$ cat config.mk
export PLATFORM = asap7
export DESIGN_NAME = form_trans_pkt_n8
export DESIGN_NICKNAME = d
export VERILOG_FILES = /design/src/rtl/form_trans_pkt_n8.sv
export SDC_FILE = /design/constraint.sdc
export NUM_CORES = 2
export LEC_CHECK = 0
export ABC_AREA = 1
export BUFFER_PORTS_ARGS = -buffer_cell BUFx4_ASAP7_75t_R
export CAP_MARGIN = 15
export CORE_ASPECT_RATIO = 1.75
export CORE_UTILIZATION = 60
export CORNER = BC
export CTS_BUF_LIST = BUFx4_ASAP7_75t_R BUFx8_ASAP7_75t_R
export DETAILED_ROUTE_END_ITERATION = 16
export PLACE_DENSITY = 0.75
export SLEW_MARGIN = 10
export SYNTH_ARGS = -nofsm -noshare
export SYNTH_HDL_FRONTEND = slang
export SYNTH_SLANG_ARGS = --single-unit
export TNS_END_PERCENT = 100
$ cat constraint.sdc
# times in ps, capacitances in fF
create_clock -name clk -period 535 [get_ports clk]
set_clock_uncertainty 20 [all_clocks]
set_input_delay 107 -clock clk [delete_from_list [all_inputs] [get_ports clk]]
set_output_delay 107 -clock clk [all_outputs]
set_load 1 [all_outputs]
$ cat src/rtl/form_trans_pkt_n8.sv
// Packet serialiser: buffers wide frame words in a show-ahead FIFO and
// emits them MSB byte first, with hunting, truncation, abort and gap.
module form_trans_pkt_n8 #(
   parameter int IN_BYTES   = 4,
   parameter int FIFO_AW    = 6,
   parameter int MAX_WORDS  = 64,
   parameter int GAP_CYCLES = 8
) (
   input  logic                  clk,
   input  logic                  rst_n,
   input  logic [8*IN_BYTES-1:0] din,
   input  logic                  din_sof,
   input  logic                  din_eof,
   input  logic [2:0]            din_bcnt,
   input  logic                  din_en,
   output logic                  din_full,
   output logic [7:0]            dout_8bit,
   output logic                  dout_8bit_en,
   output logic                  dout_8bit_sof,
   output logic                  dout_8bit_eof,
   input  logic                  dout_rdy,
   output logic                  ovf,
   output logic                  err_trunc,
   output logic                  err_abort
);

   localparam int DW    = 8 * IN_BYTES;
   localparam int DEPTH = 1 << FIFO_AW;
   localparam logic [7:0]       MAXW    = 8'(MAX_WORDS);
   localparam logic [8:0]       GAPW    = 9'(GAP_CYCLES);
   localparam logic [3:0]       NBW     = 4'(IN_BYTES);
   localparam logic [FIFO_AW:0] PTR_ONE = (FIFO_AW+1)'(1);

   typedef struct packed {
      logic          sof;
      logic          eof;
      logic [2:0]    bcnt;
      logic [DW-1:0] data;
   } word_t;

   typedef enum logic [1:0] {IDLE, HUNT, SEND, GAP} state_t;

   word_t            mem [DEPTH];
   word_t            head;
   word_t            wr_word;
   logic [FIFO_AW:0] wr_ptr, rd_ptr, level;
   logic             full, empty, wr, pop;

   state_t     state, state_n;
   logic [2:0] idx, idx_n;
   logic [7:0] wcnt, wcnt_n;
   logic [7:0] gcnt, gcnt_n;
   logic       trunc_n, abort_n;

   logic [3:0]    nb;
   logic [DW-1:0] shifted;
   logic          last_byte, first_word, at_max, end_frame;
   logic          abort, send_en;

   // full is judged before any same-cycle pop, so a write into a full FIFO drops
   assign level    = wr_ptr - rd_ptr;
   assign full     = level[FIFO_AW];
   assign empty    = (level == '0);
   assign wr       = din_en && !full;
   assign head     = mem[rd_ptr[FIFO_AW-1:0]];
   assign din_full = full;
   assign wr_word  = '{sof: din_sof, eof: din_eof, bcnt: din_bcnt, data: din};

   always_ff @(posedge clk) begin
      if (wr) mem[wr_ptr[FIFO_AW-1:0]] <= wr_word;
   end

   always_ff @(posedge clk) begin
      if (!rst_n) begin
         wr_ptr <= '0;
         rd_ptr <= '0;
         ovf    <= 1'b0;
      end else begin
         if (wr) wr_ptr <= wr_ptr + PTR_ONE;
         if (pop) rd_ptr <= rd_ptr + PTR_ONE;
         if (din_en && full) ovf <= 1'b1;
      end
   end

   always_comb begin
      nb = NBW;
      if (head.eof && head.bcnt != 3'd0 && {1'b0, head.bcnt} < NBW)
         nb = {1'b0, head.bcnt};
   end

   assign shifted    = head.data << {idx, 3'b000};
   assign last_byte  = ({1'b0, idx} == nb - 4'd1);
   assign first_word = (wcnt == 8'd1);
   assign at_max     = (wcnt == MAXW);
   assign end_frame  = head.eof || at_max;
   // a fresh sof at a word boundary means the current frame lost its eof
   assign abort      = (state == SEND) && !empty && (idx == 3'd0) &&
                       !first_word && head.sof;
   assign send_en    = (state == SEND) && !empty && !abort;

   assign dout_8bit_en  = send_en;
   assign dout_8bit     = send_en ? shifted[DW-1 -: 8] : 8'h00;
   assign dout_8bit_sof = send_en && first_word && (idx == 3'd0);
   assign dout_8bit_eof = send_en && last_byte && end_frame;

   always_ff @(posedge clk) begin
      if (!rst_n) begin
         state     <= IDLE;
         idx       <= 3'd0;
         wcnt      <= 8'd0;
         gcnt      <= 8'd0;
         err_trunc <= 1'b0;
         err_abort <= 1'b0;
      end else begin
         state     <= state_n;
         idx       <= idx_n;
         wcnt      <= wcnt_n;
         gcnt      <= gcnt_n;
         err_trunc <= trunc_n;
         err_abort <= abort_n;
      end
   end

   always_comb begin
      state_n = state;
      idx_n   = idx;
      wcnt_n  = wcnt;
      gcnt_n  = gcnt;
      pop     = 1'b0;
      trunc_n = 1'b0;
      abort_n = 1'b0;
      unique case (state)
         IDLE: begin
            if (!empty) state_n = HUNT;
         end
         HUNT: begin
            if (!empty) begin
               if (head.sof) begin
                  state_n = SEND;
                  idx_n   = 3'd0;
                  wcnt_n  = 8'd1;
               end else begin
                  pop = 1'b1;
               end
            end
         end
         SEND: begin
            if (abort) begin
               abort_n = 1'b1;
               state_n = GAP;
               gcnt_n  = 8'd0;
            end else if (send_en && dout_rdy) begin
               if (last_byte) begin
                  pop   = 1'b1;
                  idx_n = 3'd0;
                  if (end_frame) begin
                     state_n = GAP;
                     gcnt_n  = 8'd0;
                     trunc_n = !head.eof;
                  end else begin
                     wcnt_n = wcnt + 8'd1;
                  end
               end else begin
                  idx_n = idx + 3'd1;
               end
            end
         end
         GAP: begin
            if ({1'b0, gcnt} + 9'd1 >= GAPW) state_n = IDLE;
            else gcnt_n = gcnt + 8'd1;
         end
         default: state_n = IDLE;
      endcase
   end

endmodule

==> impl_results.html <==
<table>
<tr><th>Metric</th><th>Value</th></tr>
<tr><th colspan="2">Hold path</th></tr>
<tr><td>Hold Path Depth</td><td>2</td></tr>
<tr><td>Hold Crit Class</td><td>in2reg</td></tr>
<tr><td>Start point of the worst hold path</td><td>din[25]</td></tr>
<tr><th colspan="2">Setup path</th></tr>
<tr><td>Reg2reg start</td><td>wr_ptr[3]</td></tr>
<tr><td>Element type at the critical path start</td><td>register</td></tr>
<tr><td>Kind of critical path</td><td>reg2out</td></tr>
<tr><td>Crit-path max FO</td><td>45</td></tr>
<tr><td>Worst r2r path cells</td><td>12</td></tr>
<tr><td>Endpoint type of the worst setup path</td><td>output port</td></tr>
<tr><td>Critical Path AT</td><td>476 ps</td></tr>
<tr><td>Data required time of the critical path</td><td>408 ps</td></tr>
<tr><th colspan="2">Timing</th></tr>
<tr><td>Setup-violating endpoint count in the final report</td><td>10</td></tr>
<tr><td>Achievable clock frequency</td><td>1660 MHz</td></tr>
<tr><td>Fin worst setup slack</td><td>-68.2 ps</td></tr>
<tr><td>Worst Hold Margin</td><td>11.9 ps</td></tr>
<tr><td>Portion of the clock cycle consumed by the worst path in the final layout</td><td>113%</td></tr>
<tr><td>Hold Fails Final Rpt</td><td>0</td></tr>
<tr><td>Unrepaired setup endpoints after global routing</td><td>true</td></tr>
<tr><td>Slew at the pin with the worst max-slew slack</td><td>286 ps</td></tr>
<tr><td>Max-slew headroom</td><td>10.8%</td></tr>
<tr><td>Count of pins over their slew limit</td><td>0</td></tr>
<tr><td>Tmin final</td><td>603 ps</td></tr>
<tr><th colspan="2">Logic synthesis</th></tr>
<tr><td>Most used DFF post-synth</td><td>DFFHQNx1_ASAP7_75t_R</td></tr>
<tr><td>Register bit total from synthesis</td><td>2,412</td></tr>
<tr><td>Share of flip-flops with an asynchronous set or reset after synthesis</td><td>0%</td></tr>
<tr><td>Yosys cell types</td><td>40</td></tr>
<tr><td>Total standard cell area after synthesis</td><td>1620 um2</td></tr>
<tr><td>Dominant combinational cell family by area after synthesis</td><td>compound AO/OA/AOI/OAI gates</td></tr>
<tr><td>Share of the synthesized area in compound gates (AO/OA/AOI/OAI)</td><td>34.0%</td></tr>
<tr><td>Sequential-to-total area share from yosys stat</td><td>43.5%</td></tr>
<tr><td>Top cells by area in the synthesized netlist</td><td>DFFHQNx1_ASAP7_75t_R 43%, AO21x1_ASAP7_75t_R 17%, OA21x2_ASAP7_75t_R 14%, NAND2x1_ASAP7_75t_R 12%, BUFx2_ASAP7_75t_R 4.9%</td></tr>
<tr><td>Net count of the mapped netlist</td><td>12,515</td></tr>
<tr><td>Library cell with the largest summed area after synthesis</td><td>DFFHQNx1_ASAP7_75t_R</td></tr>
<tr><td>Top-area cell type share of the netlist area</td><td>43.5%</td></tr>
<tr><td>Adder-cell share of the synthesized area</td><td>0.0162%</td></tr>
<tr><td>Synthesized area divided by synthesized cell count</td><td>0.130 um2</td></tr>
<tr><td>Synthesis Warnings</td><td>1</td></tr>
<tr><td>Share of the synthesized netlist area taken by xor and xnor gates</td><td>0.150%</td></tr>
<tr><td>Gate count after technology mapping</td><td>12,474</td></tr>
<tr><td>Simple logic cell fraction of the synthesized area</td><td>15.8%</td></tr>
<tr><th colspan="2">Power and ir drop</th></tr>
<tr><td>Post-layout power</td><td>15.3 mW</td></tr>
<tr><td>Highest ir drop seen on vdd</td><td>3520 uV</td></tr>
<tr><td>Lkg Pwr</td><td>1300 nW</td></tr>
<tr><td>Total power density per cell area</td><td>9050 nW/um2</td></tr>
<tr><th colspan="2">Drt</th></tr>
<tr><td>Detailed router's first-iteration violation count</td><td>2,520</td></tr>
<tr><td>Total wirelength of the detailed-routed design</td><td>43,900 um</td></tr>
<tr><td>Number of vias after detailed routing</td><td>116,495</td></tr>
<tr><td>DRC violations left</td><td>0</td></tr>
<tr><td>Number of nets still failing antenna checks after routing</td><td>0</td></tr>
<tr><td>Number of search-and-repair iterations in the first detailed-routing pass</td><td>6</td></tr>
<tr><td>Routed len/inst</td><td>3.39 um</td></tr>
<tr><td>Via density per instance</td><td>9.00</td></tr>
<tr><th colspan="2">Run status</th></tr>
<tr><td>Violated checks</td><td>negative setup slack</td></tr>
<tr><td>Run status</td><td>complete, but fails checks</td></tr>
<tr><th colspan="2">CTS</th></tr>
<tr><td>Depth of the CTS H-tree</td><td>4</td></tr>
<tr><td>Deepest clock path buffer count</td><td>4</td></tr>
<tr><td>TritonCTS Buffers</td><td>249</td></tr>
<tr><td>Clock Sinks</td><td>2,412</td></tr>
<tr><td>TritonCTS clock tree</td><td>done</td></tr>
<tr><td>Clk pin slew, worst setup/hold paths</td><td>14 ps</td></tr>
<tr><td>Root Driver</td><td>BUFx8_ASAP7_75t_R</td></tr>
<tr><td>Clk Latency, worst-skew pair</td><td>105 ps</td></tr>
<tr><th colspan="2">Global route</th></tr>
<tr><td>Largest net degree at the start of global routing</td><td>67</td></tr>
<tr><td>Grt ovf</td><td>0</td></tr>
<tr><td>Via count of the first global-routing pass</td><td>102,629</td></tr>
<tr><td>Global-route wire length before repair</td><td>62,800 um</td></tr>
<tr><td>Total GRT Usage</td><td>17.3%</td></tr>
<tr><th colspan="2">Floorplanning</th></tr>
<tr><td>Floorplan die area</td><td>2920 um2</td></tr>
<tr><td>Top-level port count</td><td>56</td></tr>
<tr><td>Core region area</td><td>2690 um2</td></tr>
<tr><td>Row count</td><td>254</td></tr>
<tr><td>Initial core utilization</td><td>60.2%</td></tr>
<tr><td>Die extent in x</td><td>41.3 um</td></tr>
<tr><td>Chip height</td><td>70.7 um</td></tr>
<tr><th colspan="2">Final layout</th></tr>
<tr><td>Share of layout cells above drive strength 1</td><td>29.3%</td></tr>
<tr><td># fillers</td><td>13,372</td></tr>
<tr><td>Total number of nets in the final design</td><td>12,169</td></tr>
<tr><td>Layout overhead on the synthesized area</td><td>4.37%</td></tr>
<tr><td>Ant diodes</td><td>0</td></tr>
<tr><th colspan="2">Place</th></tr>
<tr><td>Count of buffers from port buffering</td><td>55</td></tr>
<tr><td>Final Wtd Congestion</td><td>0.608</td></tr>
<tr><td>Placed wire-length estimate after detailed placement</td><td>26,700 um</td></tr>
<tr><td>Post-placement setup slack</td><td>16.3 ps</td></tr>
<tr><th colspan="2">Run</th></tr>
<tr><td>Max-Cap Viols</td><td>0</td></tr>
</table>
[layout by cell type, fill, tap and decap left out, drive strengths merged]
cell and count:
AO21 3085, AND5 3, CKINVDC 2, AND3 135, OAI21 212, BUF 1109
AND2 55, AO22 5, OR2 21, NOR2 342, AOI21 135, NAND2 2273
XOR2 12, AND4 4, DFFHQN 2412, NAND3 17, XNOR2 3, INV 137
AOI22 4, OR3 10, OA22 2, NOR3 6, OAI22 5, OA21 2266
AOI211 32, OR4 9, AO32 3, OA211 7, MAJ 2
[path summary, 6_finish.rpt]
check                  endpoint  slack, ps
setup / recovery  dout_8bit_eof        -68
hold / removal      mem[29][25]         12
setup reg to reg     mem[1][31]         37
hold reg to reg         gcnt[3]         19
[final cells by class]
class | count | area [um2] | area share (%)
clock buffers | 417 | 64.8 | 3.84
inverters | 119 | 6.25 | 0.370
well taps | 636 | 18.5 | 1.10
repair inverters | 6 | 0.787 | 0.0466
clock inverters | 14 | 1.02 | 0.0604
flip-flops and latches | 2412 | 703 | 41.7
repair buffers | 692 | 82.3 | 4.87
multi-input cells | 8648 | 812 | 48.1
[sequential cells by signal, indices dropped and copies added, names as in the netlist, named ones only]
signal     cells
err_trunc      1
err_abort      1
rd_ptr         7
wr_ptr         7
ovf            1
wcnt           8
gcnt           8
state          2
idx            3
mem         2368
[metal layers]
layer  vias up  GRT usage, %  part of all wire (%)  wire, um
M1       41515             -                     -         -
M2       65074          37.1                    31     13800
M3        8974          38.5                    52     22900
M4         920          3.94                    13      5600
M5           8          4.33                   3.7      1640
M6           4             0                0.0091         4
M7           -             0                0.0091         4
[stage by stage]
stage | TNS [ps] | instance area, um2 | instances | utilization, %
2_1_floorplan | 0 | 1620 | 12474 | -
5_1_grt | -651 | 1690 | 12944 | 62.8
6_report | -572 | 1690 | 12944 | 62.8
3_5_place_dp | 0 | 1600 | 12413 | 59.6
3_3_place_gp | 0 | 1600 | 12413 | 59.6
4_1_cts | -626 | 1680 | 12928 | 62.7
[power by group]
part | total [mW] | internal, mW | switching [mW] | leakage (nW)
sequential | 7.43 | 7.24 | 0.191 | 306
combinational | 2.38 | 1.05 | 1.33 | 935
clock | 5.48 | 3.06 | 2.41 | 55.6
[cell usage after synthesis, types with 3 or more instances]
library cell	n
AO21x1_ASAP7_75t_R	3085
DFFHQNx1_ASAP7_75t_R	2412
OA21x2_ASAP7_75t_R	2266
NAND2x1_ASAP7_75t_R	2249
BUFx2_ASAP7_75t_R	1082
NOR2x1_ASAP7_75t_R	338
OAI21x1_ASAP7_75t_R	212
BUFx3_ASAP7_75t_R	158
AND3x1_ASAP7_75t_R	135
AOI21x1_ASAP7_75t_R	135
INVx1_ASAP7_75t_R	110
AND2x2_ASAP7_75t_R	54
AOI211x1_ASAP7_75t_R	32
BUFx6f_ASAP7_75t_R	29
NAND2x2_ASAP7_75t_R	24
OR2x2_ASAP7_75t_R	21
NAND3x1_ASAP7_75t_R	17
BUFx4f_ASAP7_75t_R	15
XOR2x2_ASAP7_75t_R	12
OR3x1_ASAP7_75t_R	10
OR4x1_ASAP7_75t_R	9
INVx2_ASAP7_75t_R	7
OA211x2_ASAP7_75t_R	7
BUFx12f_ASAP7_75t_R	6
NOR3x1_ASAP7_75t_R	6
AO22x1_ASAP7_75t_R	5
OAI22x1_ASAP7_75t_R	5
AND4x1_ASAP7_75t_R	4
AOI22x1_ASAP7_75t_R	4
NOR2x2_ASAP7_75t_R	4
AND5x1_ASAP7_75t_R	3
AO32x1_ASAP7_75t_R	3
BUFx5_ASAP7_75t_R	3
[critical path: stages, from the launching register on]
cell                  delay (ps)
DFFHQNx3_ASAP7_75t_R          61
BUFx6f_ASAP7_75t_R            23
BUFx6f_ASAP7_75t_R            20
OR2x2_ASAP7_75t_R             38
AOI21x1_ASAP7_75t_R           10
AOI21x1_ASAP7_75t_R           10
AOI21x1_ASAP7_75t_R           12
AOI21x1_ASAP7_75t_R           10
NAND2x1_ASAP7_75t_R           14
NAND2x1_ASAP7_75t_R           15
NAND3x1_ASAP7_75t_R           22
XOR2x2_ASAP7_75t_R            32
NAND2x2_ASAP7_75t_R           11
NAND2x2_ASAP7_75t_R           15
NOR2x1_ASAP7_75t_R            13
BUFx4f_ASAP7_75t_R            15
[timing repair]
item                       in CTS  in global routing
cloned                         27                  6
gates resized for setup       155                 30
pin swaps                      35                 33
setup endpoints to repair      10                 10
hold endpoints to repair       13                  0
hold buffers                    4                  0
setup buffers                  53                 10
[logic make-up (layout without fill, tap and decap cells)]
family	after synthesis	count (layout)
DFF	2412	2412
buffers and inverters	1414	1248
and+or+nand+nor	2875	2875
xor gates and xnor gates	15	15
adders and majority gates	2	2
AOI/OAI and AO/OA	5756	5756
No activity file was read; power rests on OpenSTA's default activity.
